`config.mk`:
```
export PLATFORM = ihp-sg13g2
export DESIGN_NAME = alu_serial_seq
export DESIGN_NICKNAME = d
export VERILOG_FILES = /design/src/rtl/alu_pkg.sv /design/src/rtl/alu1.sv /design/src/rtl/alu_serial_seq.sv
export SDC_FILE = /design/constraint.sdc
export NUM_CORES = 1
export LEC_CHECK = 0
export BUFFER_PORTS_ARGS = -buffer_cell sg13g2_buf_1
export CORE_MARGIN = 20
export CORE_UTILIZATION = 49
export DETAILED_ROUTE_END_ITERATION = 10
export HOLD_SLACK_MARGIN = 0.1
export PLACE_DENSITY = 0.72
export SLEW_MARGIN = 40
export SYNTH_ARGS = -nofsm -noshare
export SYNTH_HDL_FRONTEND = slang
export SYNTH_SLANG_ARGS = --single-unit
```
`constraint.sdc`:
```
create_clock -name clk -period 1.25 [get_ports clk]
set_input_delay 0.125 -clock clk [delete_from_list [all_inputs] [get_ports clk]]
set_output_delay 0.125 -clock clk [all_outputs]
set_load 0.05 [all_outputs]
```
`src/rtl/alu_pkg.sv`:
```
// rtl/alu_pkg.sv - shared op codes, FSM states and helpers for the serial ALU
package alu_pkg;

    typedef enum logic [2:0] {
        OP_AND      = 3'd0,
        OP_NOT      = 3'd1,
        OP_OR       = 3'd2,
        OP_XOR      = 3'd3,
        OP_ADD      = 3'd4,
        OP_SUB      = 3'd5,
        OP_TRANSFER = 3'd6,
        OP_TEST     = 3'd7
    } alu_op_e;

    typedef enum logic [1:0] {
        IDLE = 2'd0,
        RUN  = 2'd1,
        DONE = 2'd2
    } state_e;

    // Only ADD and SUB propagate a carry/borrow between bit slices.
    function automatic logic is_arith(alu_op_e op);
        return (op == OP_ADD) || (op == OP_SUB);
    endfunction

endpackage

```
`src/rtl/alu1.sv`:
```
// rtl/alu1.sv - one-bit ALU slice; carry_out is carry (ADD) or borrow (SUB)
module alu1
    import alu_pkg::*;
(
    input  logic       a,
    input  logic       b,
    input  logic       carry_in,
    input  logic [2:0] select,
    output logic       out,
    output logic       carry_out
);

    always_comb begin
        out       = 1'b0;
        carry_out = 1'b0;
        case (alu_op_e'(select))
            OP_AND:      out = a & b;
            OP_NOT:      out = ~a;
            OP_OR:       out = a | b;
            OP_XOR:      out = a ^ b;
            OP_ADD: begin
                out       = a ^ b ^ carry_in;
                carry_out = (a & b) | (carry_in & (a ^ b));
            end
            OP_SUB: begin
                out       = a ^ b ^ carry_in;
                carry_out = (~a & b) | (carry_in & ~(a ^ b));
            end
            OP_TRANSFER: out = a;
            OP_TEST:     out = a & b;
            default: begin
                out       = 1'b0;
                carry_out = 1'b0;
            end
        endcase
    end

endmodule

```
`src/rtl/alu_serial_seq.sv`:
```
// rtl/alu_serial_seq.sv - bit-serial WIDTH-bit ALU driving one alu1 slice LSB first
module alu_serial_seq
    import alu_pkg::*;
#(
    parameter int WIDTH = 4
) (
    input  logic             clk,
    input  logic             rst_n,
    input  logic             start,
    input  logic [2:0]       op,
    input  logic [WIDTH-1:0] a,
    input  logic [WIDTH-1:0] b,
    input  logic             carry_in,
    output logic             busy,
    output logic             done,
    output logic [WIDTH-1:0] result,
    output logic             carry_out,
    output logic             zero
);

    localparam int CW = $clog2(WIDTH + 1);

    state_e           state;
    alu_op_e          op_q;
    logic [WIDTH-1:0] a_sh;
    logic [WIDTH-1:0] b_sh;
    logic [WIDTH-1:0] res_sh;
    logic             chain;
    logic [CW-1:0]    cnt;
    logic             bit_out;
    logic             bit_carry;

    alu1 u_alu1 (
        .a         (a_sh[0]),
        .b         (b_sh[0]),
        .carry_in  (chain),
        .select    (op_q),
        .out       (bit_out),
        .carry_out (bit_carry)
    );

    always_ff @(posedge clk) begin
        if (!rst_n) begin
            state     <= IDLE;
            op_q      <= OP_AND;
            a_sh      <= '0;
            b_sh      <= '0;
            res_sh    <= '0;
            chain     <= 1'b0;
            cnt       <= '0;
            busy      <= 1'b0;
            done      <= 1'b0;
            result    <= '0;
            carry_out <= 1'b0;
            zero      <= 1'b0;
        end else begin
            done <= 1'b0;
            case (state)
                IDLE, DONE: begin
                    if (start) begin
                        a_sh  <= a;
                        b_sh  <= b;
                        op_q  <= alu_op_e'(op);
                        chain <= carry_in;
                        cnt   <= '0;
                        busy  <= 1'b1;
                        state <= RUN;
                    end else begin
                        state <= IDLE;
                    end
                end
                RUN: begin
                    // One extra RUN cycle after the last shift publishes the collected word.
                    if (cnt == CW'(WIDTH)) begin
                        state     <= DONE;
                        busy      <= 1'b0;
                        done      <= 1'b1;
                        if (op_q != OP_TEST) begin
                            result <= res_sh;
                        end
                        carry_out <= is_arith(op_q) ? chain : 1'b0;
                        zero      <= (res_sh == '0);
                    end else begin
                        res_sh <= {bit_out, res_sh[WIDTH-1:1]};
                        a_sh   <= a_sh >> 1;
                        b_sh   <= b_sh >> 1;
                        if (is_arith(op_q)) begin
                            chain <= bit_carry;
                        end
                        cnt    <= cnt + CW'(1);
                    end
                end
                default: state <= IDLE;
            endcase
        end
    end

endmodule

```
==> results.md, run 1 <==
| Group | Quantity | Reported |
|:---|:---|:---|
| outcome | Result of the run | completed |
| detailed routing | Metal4 wire length | 106 um |
| pwr | Leakage power | 127 nW |
| detailed routing | Number of remaining DRC errors | 0 |
| placed design | Total placed instance area | 0.00298 mm^2 |
| worst setup path | Critical Path Start Type | flop |
| floorplan | Core region area | 0.00500 mm^2 |
| detailed routing | Vias post-DR | 1097 |
| timing | Total Negative Setup Slacks | 0 ns |
| timing | Min Tclk post-route | 1.08 ns |
| timing | Worst relative slew slack | 91.2% |
| placed design | HPWL after detailed placement | 3.14 mm |
| clock network | Level count of the clock H-tree | 3 |
| timing | Final number of setup-violating endpoints | 0 |
| timing | Hold Fails Final Rpt | 0 |
| final layout | Share of cells above drive strength 1 | 7.73% |
| detailed routing | Wire length on Metal3 | 1.74 mm |
| run | Max-cap violation count | 0 |
| final layout | Final core utilization | 64.0% |
| synthesis | Flip-flop and latch count after synthesis | 29 |
| detailed routing | Routed length per placed instance | 18.1 um |
| min path | Path category of the worst min-delay check | input pin to flop |
| floorplan | Horizontal die dimension | 114 um |
| timing | Worst-margin pin slew | 0.220 ns |
| worst setup path | Critical path arrival | 1.17 ns |
| synthesis | Cell area after synthesis | 0.00269 mm^2 |
| clock network | Reg clk slew, reported paths | 0.04 ns |
| floorplan | Placement row count | 18 |
| worst setup path | Maximum fanout count along the critical path | 7 |
| clock network | Number of buffers created by CTS | 9 |
| synthesis | Yosys warning count | 1 |
| synthesis | Number of different library cells in the post-synthesis netlist | 29 |
| timing | Unrepaired setup endpoints after global routing | false |
| detailed routing | Wire length after detailed routing | 3.97 mm |
| detailed routing | Remaining antenna violation count after routing | 0 |
| worst setup path | Crit path buffers/inverters | 1 |
| clock network | Root buf cell | sg13g2_buf_4 |
| global route | Maximum number of pins on one net before global-route repair | 9 |
| final layout | Net count reported at finish | 234 |
| synthesis | Post-synthesis sequential area ratio | 52.9% |
| worst setup path | Maximum single-stage delay on the critical path | 0.20 ns |
| clock network | Maximum buffer depth of the clock tree | 2 |
| clock network | CTS tree | built |
| detailed routing | Metal2 WL | 2.12 mm |
| global route | Global route total overflow | 0 |
| worst setup path | CP cell instances | nand2b_2, o21ai_1, nor2b_2, buf_1, nand2b_1, a21oi_1 |
| synthesis | Avg Inst Size Synth | 17.6 um^2 |
| timing | Post-Route Hold Slack | 0.120 ns |
| timing | Final cycle utilization of the critical path | 86.5% |
| detailed routing | Top layer used by detailed routing | Metal4 |
| pwr | Largest vdd supply drop | 3.61 mV |
| worst setup path | CP top delay family | simple AND/OR/NAND/NOR gates |
| floorplan | Die area | 0.0130 mm^2 |
| global route | Total GRT Usage | 4.73% |
| worst setup path | Critical-path top delay cell | sg13g2_dfrbpq_1 |
| synthesis | Syn Inst Count | 153 |
| clock network | Clock insertion delay at the later pin of the skew report | 0.21 ns |
| placed design | Placer Congestion | 0.514 |
| placed design | Port Buf Inserts | 22 |
| timing | Number of slew-limit violations in the final report | 0 |
| global route | Initial antenna violation count | 0 |
| floorplan | Well-tap cell count | 0 |
| timing | Maximum frequency from static timing analysis | 925 MHz |
| timing | Pins over their fanout limit | 0 |
| final layout | Antenna Diode Count | 0 |
| clock network | # clock sinks | 29 |
| placed design | Cell count after placement | 204 |
| floorplan | Io pins | 23 |
| worst setup path | Required time at the worst-slack endpoint | 1.34 ns |
| global route | Vias in the first global route | 1124 |
| pwr | Power Dens Cells | 616 mW/mm^2 |
| floorplan | Die Height | 114 um |
| worst setup path | Critical Setup Path Class | flop to flop |
| global route | First-pass GRT wire length | 6.54 mm |
| worst setup path | Kind of end point of the critical path | flop |
| final layout | Area added between synthesis and finish | 19.1% |
| timing | Fin Clk Skew | 0.00238 ns |
| final layout | Final std cells w/o fill | 220 |
| detailed routing | Length of the first detailed-routing pass in iterations | 4 |
| clock network | Buffers inserted during post-CTS setup optimization | 0 |
| final layout | Post-Layout Inst Area | 0.00320 mm^2 |
| detailed routing | Post-detailed-route via-to-cell ratio | 4.99 |
| final layout | # fillers | 256 |
| floorplan | Starting density of the core | 53.7% |
| detailed routing | Drt first-iter violations | 35 |
[metrics by stage]
step	worst slack (ns)	power, W
finish	0.169	0.00197
global route	0.0681	0.00205
CTS	0.162	0.00199
detailed placement	0.171	0.00149
global placement	0.226	0.00149
floorplan	0.249	0.00148
[synth_stat cells]
| library cell | n | area, um^2 |
|---|---|---|
| sg13g2_nor3_2 | 1 | 16.3 |
| sg13g2_o21ai_1 | 7 | 63.5 |
| sg13g2_nor2b_2 | 3 | 38.1 |
| sg13g2_buf_4 | 2 | 29.0 |
| sg13g2_nand2b_2 | 1 | 14.5 |
| sg13g2_buf_1 | 2 | 14.5 |
| sg13g2_dfrbpq_1 | 29 | 1420 |
| sg13g2_buf_16 | 1 | 45.4 |
| sg13g2_xnor2_1 | 3 | 43.5 |
| sg13g2_mux2_2 | 3 | 59.9 |
| sg13g2_nand3b_1 | 1 | 12.7 |
| sg13g2_nor2b_1 | 2 | 18.1 |
| sg13g2_nor4_1 | 1 | 10.9 |
| sg13g2_nand2_1 | 20 | 145 |
| sg13g2_and2_1 | 6 | 54.4 |
| sg13g2_a21oi_1 | 20 | 181 |
| sg13g2_mux2_1 | 6 | 109 |
| sg13g2_nor2_1 | 11 | 79.8 |
| sg13g2_nor3_1 | 1 | 9.07 |
| sg13g2_a22oi_1 | 3 | 32.5 |
| sg13g2_nand3_1 | 2 | 18.1 |
| sg13g2_buf_2 | 1 | 9.07 |
| sg13g2_a221oi_1 | 2 | 29.0 |
| sg13g2_xor2_1 | 1 | 14.5 |
| sg13g2_nand2b_1 | 16 | 145 |
| sg13g2_and3_1 | 1 | 12.7 |
| sg13g2_buf_8 | 1 | 23.6 |
| sg13g2_tiehi | 1 | 7.26 |
| sg13g2_inv_1 | 5 | 27.2 |
[worst register-to-register path: stages, from the launching register on]
cell	delay, ns
sg13g2_dfrbpq_1	0.20
sg13g2_nand2b_2	0.13
sg13g2_o21ai_1	0.11
sg13g2_nor2b_2	0.20
sg13g2_buf_1	0.17
sg13g2_nand2b_1	0.11
sg13g2_a21oi_1	0.06
[logic make-up after synthesis]
logic type	Yosys count	synth area share (%)
other cells	1	0.270
compound gates	32	11.4
buf+inv	12	5.54
xor+xnor	4	2.16
mux	9	6.28
flops	29	52.9
simple gates	66	21.4
[sequential cells by signal, indices dropped and copies added, names as in the netlist]
signal and count:
a_sh 4, b_sh 4, res_sh 4, result 4
cnt 3, op_q 3, state 2, busy 1
carry_out 1, chain 1, done 1, zero 1
[per-layer routing]
layer | GRT usage, % | vias up
Metal1 | - | 635
Metal2 | 11.9 | 444
Metal3 | 7.52 | 18
Metal4 | 0 | 0
Metal5 | 0 | -
[placed cells by master, fill, tap and decap left out, types with 2 or more instances in the layout]
cell	netlist	final
sg13g2_a21oi_1	20	20
sg13g2_a221oi_1	2	2
sg13g2_a22oi_1	3	3
sg13g2_and2_1	6	6
sg13g2_buf_1	2	30
sg13g2_buf_4	2	9
sg13g2_dfrbpq_1	29	29
sg13g2_dlygate4sd3_1	0	4
sg13g2_inv_1	5	8
sg13g2_mux2_1	6	6
sg13g2_mux2_2	3	3
sg13g2_nand2_1	20	20
sg13g2_nand2b_1	16	16
sg13g2_nand3_1	2	2
sg13g2_nor2_1	11	11
sg13g2_nor2b_1	2	2
sg13g2_nor2b_2	3	3
sg13g2_o21ai_1	7	7
sg13g2_tiehi	1	29
sg13g2_xnor2_1	3	3
[where the power goes]
group	internal [W]	switching, W
sequential	0.00130	0.0000235
combinational	0.0000798	0.0000819
clock	0.000269	0.000211
total	0.00165	0.000316
[layout make-up]
class / instances / area (um^2) / share of cell area [%]
Sequential cell: 29 / 1420 / 44.4
Multi-Input combinational cell: 111 / 1110 / 34.7
Timing Repair Buffer: 34 / 283 / 8.85
Tie cell: 29 / 210 / 6.58
Clock buffer: 9 / 131 / 4.09
Inverter: 5 / 27.2 / 0.851
Clock inverter: 3 / 16.3 / 0.511
[path summary, 6_finish.rpt]
check / start / end / slack (ns) / cells after the start
hold reg to reg: carry_out / carry_out / 0.29 / 2
setup reg to reg: cnt[1] / b_sh[1] / 0.17 / 6
hold / removal: a[3] / a_sh[3] / 0.12 / 3
setup / recovery: cnt[1] / b_sh[1] / 0.17 / 6
[what timing repair did]
item	4_1_cts	5_1_grt
hold buffers	4	0
gates resized for setup	0	0
hold endpoints to repair	4	0
Note: power is estimated with default switching activity, not from simulation.
==> run 2: changes to the inputs <==
CORE_UTILIZATION = 35   (was 49)
PLACE_DENSITY = not set   (was 0.72)
SYNTH_HIERARCHICAL = 1   (was not set)
==> results.md, run 2 <==
| Group | Quantity | Reported |
|:---|:---|:---|
| outcome | Result of the run | completed |
| worst setup path | Critical-path top delay cell | sg13g2_a221oi_1 |
| global route | Global route total overflow | 0 |
| worst setup path | Required time at the worst-slack endpoint | 1.34 ns |
| synthesis | Cell area after synthesis | 0.00274 mm^2 |
| timing | Worst relative slew slack | 88.3% |
| timing | Hold Fails Final Rpt | 0 |
| placed design | Placer Congestion | 0.481 |
| pwr | Proportion of power drawn by flip-flops and latches | 66.7% |
| floorplan | Core region area | 0.00730 mm^2 |
| timing | Total Negative Setup Slacks | 0 ns |
| synthesis | Flip-flop and latch count after synthesis | 29 |
| synthesis | Avg Inst Size Synth | 16.6 um^2 |
| floorplan | Horizontal die dimension | 128 um |
| final layout | Area added between synthesis and finish | 19.8% |
| final layout | Combined area of the multi-input logic cells | 0.00116 mm^2 |
| final layout | Antenna Diode Count | 0 |
| worst setup path | Kind of end point of the critical path | flop |
| global route | Total GRT Usage | 4.42% |
| clock network | CTS tree | built |
| detailed routing | Wire length after detailed routing | 4.63 mm |
| global route | Maximum number of pins on one net before global-route repair | 9 |
| final layout | Most frequent cells in the layout | sg13g2_buf_1, sg13g2_dfrbpq_1, sg13g2_tiehi |
| worst setup path | CP top delay family | compound AO/OA/AOI/OAI gates |
| synthesis | Yosys warning count | 4 |
| synthesis | Portion of synthesized cell area occupied by the leading cell type | 51.9% |
| detailed routing | Drt first-iter violations | 47 |
| timing | Maximum frequency from static timing analysis | 913 MHz |
| placed design | Pre-CTS setup slack | 0.153 ns |
| synthesis | Cell accounting for the most synthesized area | sg13g2_dfrbpq_1 |
| timing | Unrepaired setup endpoints after global routing | false |
| worst setup path | Critical Path Start Type | flop |
| detailed routing | Length of the first detailed-routing pass in iterations | 4 |
| global route | First-pass GRT wire length | 7.75 mm |
| synthesis | Most common flop cell mapped by yosys | sg13g2_dfrbpq_1 |
| synthesis | Simple-Gate Fraction of Synth Area | 25.9% |
| synthesis | Xor/xnor cell area share of the yosys netlist | 1.59% |
| run | Max-cap violation count | 0 |
| synthesis | Top cell types by occurrence after synthesis | sg13g2_dfrbpq_1, sg13g2_nand2_1, sg13g2_a21oi_1, sg13g2_nor2_1, sg13g2_inv_1 |
| pwr | Power Dens Cells | 606 mW/mm^2 |
| synthesis | Dominant cell by count in the synthesized netlist | sg13g2_dfrbpq_1 |
| detailed routing | Routed length per placed instance | 19.8 um |
| worst setup path | Maximum single-stage delay on the critical path | 0.27 ns |
| min path | Path category of the worst min-delay check | input pin to flop |
| timing | Final number of setup-violating endpoints | 0 |
| timing | Number of slew-limit violations in the final report | 0 |
| synthesis | Post-synthesis sequential area ratio | 51.9% |
| clock network | Maximum buffer depth of the clock tree | 2 |
| synthesis | Syn Inst Count | 165 |
| clock network | Buffers inserted during post-CTS setup optimization | 0 |
| worst setup path | Critical path arrival | 1.19 ns |
| pwr | Leakage power | 257 nW |
| timing | Min Tclk post-route | 1.10 ns |
| pwr | Clock network fraction of total power | 25.0% |
| placed design | Port Buf Inserts | 22 |
| floorplan | Placement row count | 22 |
| worst setup path | Maximum fanout count along the critical path | 8 |
| detailed routing | Vias post-DR | 1183 |
| clock network | Number of buffers created by CTS | 9 |
| floorplan | Well-tap cell count | 0 |
| detailed routing | Post-detailed-route via-to-cell ratio | 5.08 |
| synthesis | Post-synthesis compound-gate area fraction | 9.55% |
| timing | Final setup margin | 0.154 ns |
| detailed routing | Remaining antenna violation count after routing | 0 |
| pwr | Relative contribution of combinational cells to total power | 8.3% |
| floorplan | Die area | 0.0165 mm^2 |
| floorplan | Io pins | 23 |
| clock network | # clock sinks | 29 |
| synthesis | Largest cells by area after synthesis | sg13g2_dfrbpq_1, sg13g2_nand2_1, sg13g2_a21oi_1 |
| final layout | Net count reported at finish | 247 |
| floorplan | Die Height | 128 um |
| final layout | Share of cells above drive strength 1 | 6.44% |
| detailed routing | Wire length on Metal3 | 2.00 mm |
| global route | Initial antenna violation count | 0 |
| pwr | Net Sw Power | 0.000339 W |
| worst setup path | CP cell instances | and2_1, a221oi_1, buf_1, nor2_1, nor3_1 |
| timing | Worst-margin pin slew | 0.293 ns |
| floorplan | Starting density of the core | 37.5% |
| synthesis | Number of different library cells in the post-synthesis netlist | 30 |
| worst setup path | Critical Setup Path Class | flop to flop |
| detailed routing | Number of remaining DRC errors | 0 |
| clock network | Reg clk slew, reported paths | 0.04 ns |
| timing | Final cycle utilization of the critical path | 87.7% |
| placed design | HPWL after detailed placement | 3.51 mm |
| pwr | Power consumption | 0.00199 W |
| detailed routing | Metal4 wire length | 41 um |
| pwr | Switch share | 17.1% |
| detailed routing | Metal2 WL | 2.59 mm |
| pwr | Internal power | 0.00165 W |
| clock network | Root buf cell | sg13g2_buf_4 |
| synthesis | Combinational family with the most area after synthesis | simple AND/OR/NAND/NOR gates |
| timing | Fin Clk Skew | 0.00437 ns |
| synthesis | Multiplexer share of the synthesized area | 5.37% |
| clock network | Clock insertion delay at the later pin of the skew report | 0.22 ns |
| worst setup path | Crit path buffers/inverters | 1 |
| global route | Vias in the first global route | 1247 |
| clock network | Level count of the clock H-tree | 3 |
| final layout | Most common cell after layout, fill and taps aside | sg13g2_buf_1 |
| timing | Pins over their fanout limit | 0 |
| final layout | Sequential cell area | 0.00142 mm^2 |
| final layout | # fillers | 481 |
| pwr | Largest vdd supply drop | 4.59 mV |
-- run 2: changes by cell type in the layout (fill, tap and decap cells not counted), moves of 3 or more --
| cell | previous run | this run |
|---|---|---|
| sg13g2_a21oi_1 | 20 | 15 |
| sg13g2_buf_1 | 30 | 33 |
| sg13g2_inv_1 | 8 | 12 |
| sg13g2_nand2b_1 | 16 | 7 |
| sg13g2_nand3_1 | 2 | 8 |
| sg13g2_nor2b_1 | 2 | 8 |
| sg13g2_nor3_1 | 1 | 8 |
-- run 2: area by class of cell --
class / instances / share of cell area [%]
multi-input combinational: 118 / 35.4
clock buffer: 9 / 3.99
clock inverter: 3 / 0.498
inverter: 9 / 1.50
sequential: 29 / 43.4
tie: 29 / 6.42
timing repair buffer: 36 / 8.80
-- run 2: path summary, 6_finish.rpt --
path	from	to	slack, ns	cells past startpoint
setup / recovery	cnt[2]	b_sh[1]	0.15	5
hold / removal	rst_n	state[0]	0.12	2
setup reg to reg	cnt[2]	b_sh[1]	0.15	5
hold reg to reg	result[2]	result[2]	0.29	2
-- run 2: cells by family after synthesis --
| group | after synthesis |
|---|---|
| flops | 29 |
| compound gates | 27 |
| simple gates | 80 |
| mux | 8 |
| buf+inv | 17 |
| xor+xnor | 3 |
| other cells | 1 |
-- run 2: power by group through the flow --
stage	Sequential, W	Clock (W)	Combinational (W)
2_1_floorplan	0.00134	0	0.000127
3_3_place_gp	0.00134	0	0.000157
3_5_place_dp	0.00134	0	0.000159
4_1_cts	0.00133	0.000514	0.000165
5_1_grt	0.00133	0.000558	0.000184
6_report	0.00133	0.000497	0.000165
-- run 2: layer usage --
layer | vias to the layer above | GRT usage (%) | share of wire, %
Metal1 | 681 | - | -
Metal2 | 493 | 11.7 | 56
Metal3 | 9 | 6.62 | 43
Metal4 | 0 | 0 | 0.89
Metal5 | - | 0 | 0
-- run 2: what timing repair did --
action	in CTS	in global routing
resized for setup	0	0
hold buffers	3	0
hold endpoints to repair	3	0
-- run 2: stage by stage --
| step | std cells | utilization (%) | hold WS, ns | instance area, um^2 |
|---|---|---|---|---|
| after floorplan | 193 | - | 0.231 | 2940 |
| after global placement | 218 | 42.2 | 0.280 | 3080 |
| after detailed placement | 218 | 42.2 | 0.283 | 3080 |
| after CTS | 233 | 44.9 | 0.123 | 3280 |
| after global routing | 233 | 44.9 | 0.123 | 3280 |
| final | 233 | 44.9 | 0.124 | 3280 |
==> run 3: changes to the inputs <==
CAP_MARGIN = 5   (was not set)
PLACE_DENSITY_LB_ADDON = 0.3   (was not set)
SYNTH_HIERARCHICAL = not set   (was 1)
==> results.md, run 3 (same netlist as run 1, synthesis figures left out) <==
| Group | Quantity | Reported |
|:---|:---|:---|
| outcome | Result of the run | completed |
| clock network | Total of hold buffers inserted after clock tree synthesis | 5 |
| floorplan | Well-tap cell count | 0 |
| placed design | Total placed instance area | 0.00299 mm^2 |
| worst setup path | Required time at the worst-slack endpoint | 1.35 ns |
| worst setup path | Critical Path Start Type | flop |
| global route | Global route total overflow | 0 |
| floorplan | Die Height | 128 um |
| placed design | Pre-CTS setup slack | 0.200 ns |
| timing | Final number of setup-violating endpoints | 0 |
| placed design | Port Buf Inserts | 22 |
| final layout | Most common cell after layout, fill and taps aside | sg13g2_buf_1 |
| min path | Source of the worst hold timing path | carry_in |
| worst setup path | Maximum fanout count along the critical path | 7 |
| floorplan | Io pins | 23 |
| clock network | CTS tree | built |
| floorplan | Die area | 0.0163 mm^2 |
| final layout | # fillers | 448 |
| timing | Total Negative Setup Slacks | 0 ns |
| pwr | Leakage power | 265 nW |
| floorplan | Core region area | 0.00726 mm^2 |
| clock network | Level count of the clock H-tree | 3 |
| timing | Worst-margin pin slew | 0.220 ns |
| floorplan | Horizontal die dimension | 128 um |
| timing | Worst relative slew slack | 91.2% |
| final layout | Sequential cell area | 0.00142 mm^2 |
| clock network | # clock sinks | 29 |
| detailed routing | Length of the first detailed-routing pass in iterations | 3 |
| run | Max-cap violation count | 0 |
| worst setup path | Kind of end point of the critical path | flop |
| min path | Path category of the worst min-delay check | input pin to flop |
| timing | Pins over their fanout limit | 0 |
| final layout | Post-Layout Inst Area | 0.00322 mm^2 |
| clock network | Maximum buffer depth of the clock tree | 2 |
| clock network | Number of buffers created by CTS | 9 |
| detailed routing | Remaining antenna violation count after routing | 0 |
| global route | Vias in the first global route | 1097 |
| final layout | Combined area of the multi-input logic cells | 0.00111 mm^2 |
| timing | Maximum frequency from static timing analysis | 951 MHz |
| timing | Hold Fails Final Rpt | 0 |
| worst setup path | R2r worst-path depth | 6 |
| placed design | HPWL after detailed placement | 3.17 mm |
| global route | Maximum number of pins on one net before global-route repair | 9 |
| worst setup path | Worst flop-to-flop path startpoint | cnt[1] |
| final layout | Area added between synthesis and finish | 20.0% |
| clock network | Clock insertion delay at the later pin of the skew report | 0.22 ns |
| final layout | Net count reported at finish | 236 |
| detailed routing | Vias post-DR | 1091 |
| detailed routing | Number of remaining DRC errors | 0 |
| global route | First-pass GRT wire length | 6.52 mm |
| clock network | Buffers inserted during post-CTS setup optimization | 0 |
| timing | Min Tclk post-route | 1.05 ns |
| pwr | Power consumption | 0.00198 W |
| detailed routing | Routed length per placed instance | 19.0 um |
| floorplan | Starting density of the core | 37.0% |
| timing | Number of slew-limit violations in the final report | 0 |
| placed design | Cell count after placement | 205 |
| timing | Unrepaired setup endpoints after global routing | false |
| placed design | Placer Congestion | 0.492 |
| timing | Fin Clk Skew | 0.00362 ns |
| detailed routing | Post-detailed-route via-to-cell ratio | 4.91 |
| global route | Initial antenna violation count | 0 |
| min path | Count of cells along the worst hold path | 3 |
| clock network | Reg clk slew, reported paths | 0.04 ns |
| worst setup path | Critical path arrival | 1.15 ns |
| clock network | Root buf cell | sg13g2_buf_4 |
| timing | Final cycle utilization of the critical path | 84.2% |
| timing | Final setup margin | 0.198 ns |
| detailed routing | Drt first-iter violations | 33 |
| final layout | Most frequent cells in the layout | sg13g2_buf_1, sg13g2_dfrbpq_1, sg13g2_tiehi |
| final layout | Share of cells above drive strength 1 | 8.11% |
| worst setup path | Critical Setup Path Class | flop to flop |
| floorplan | Placement row count | 22 |
| final layout | Antenna Diode Count | 0 |
| pwr | Power Dens Cells | 616 mW/mm^2 |
| pwr | Largest vdd supply drop | 4.98 mV |
| clock network | Number of gates resized after cts | 0 |
| global route | Total GRT Usage | 3.88% |
| detailed routing | Wire length after detailed routing | 4.22 mm |
| final layout | Final std cells w/o fill | 222 |
| worst setup path | CP Launch Point | cnt[1] |
run 3: worst paths after layout:
check	end	slack (ns)
max	a_sh[2]	0.20
min	chain	0.13
max reg2reg	a_sh[2]	0.20
min reg2reg	zero	0.29
run 3: stage by stage:
step           hold slack (ns)  utilization (%)
2_1_floorplan            0.212                -
3_3_place_gp             0.287             41.2
3_5_place_dp             0.287             41.2
4_1_cts                  0.118             44.4
5_1_grt                  0.131             44.4
6_report                 0.128             44.4
run 3: final cells by class:
| cell class | count | area share, % |
|---|---|---|
| Clock buffer | 9 | 4.05 |
| Inverter | 5 | 0.845 |
| Tie cell | 29 | 6.53 |
| Sequential cell | 29 | 44.1 |
| Multi-Input combinational cell | 111 | 34.4 |
| Timing Repair Buffer | 36 | 9.57 |
| Clock inverter | 3 | 0.507 |
run 3: routing by layer:
layer / track usage (%) / routed length, um / part of all wire (%) / vias to the layer above
Metal5: 0 / 0 / 0 / -
Metal2: 9.71 / 2280 / 54 / 447
Metal3: 6.22 / 1920 / 45 / 2
Metal4: 0 / 22 / 0.52 / 0
Metal1: - / - / - / 642
run 3: worst max-delay path: stages, from the launching register on:
cell,delay (ns)
sg13g2_dfrbpq_1,0.19
sg13g2_nand2b_2,0.12
sg13g2_o21ai_1,0.11
sg13g2_nor2b_2,0.21
sg13g2_buf_1,0.16
sg13g2_nand2b_1,0.09
sg13g2_a21oi_1,0.05
run 3: power breakdown:
part	internal (W)	switching [W]	total [W]
clock network	0.000269	0.000223	0.000493
logic	0.0000830	0.0000830	0.000166
registers	0.00130	0.0000229	0.00133
total	0.00166	0.000329	0.00198
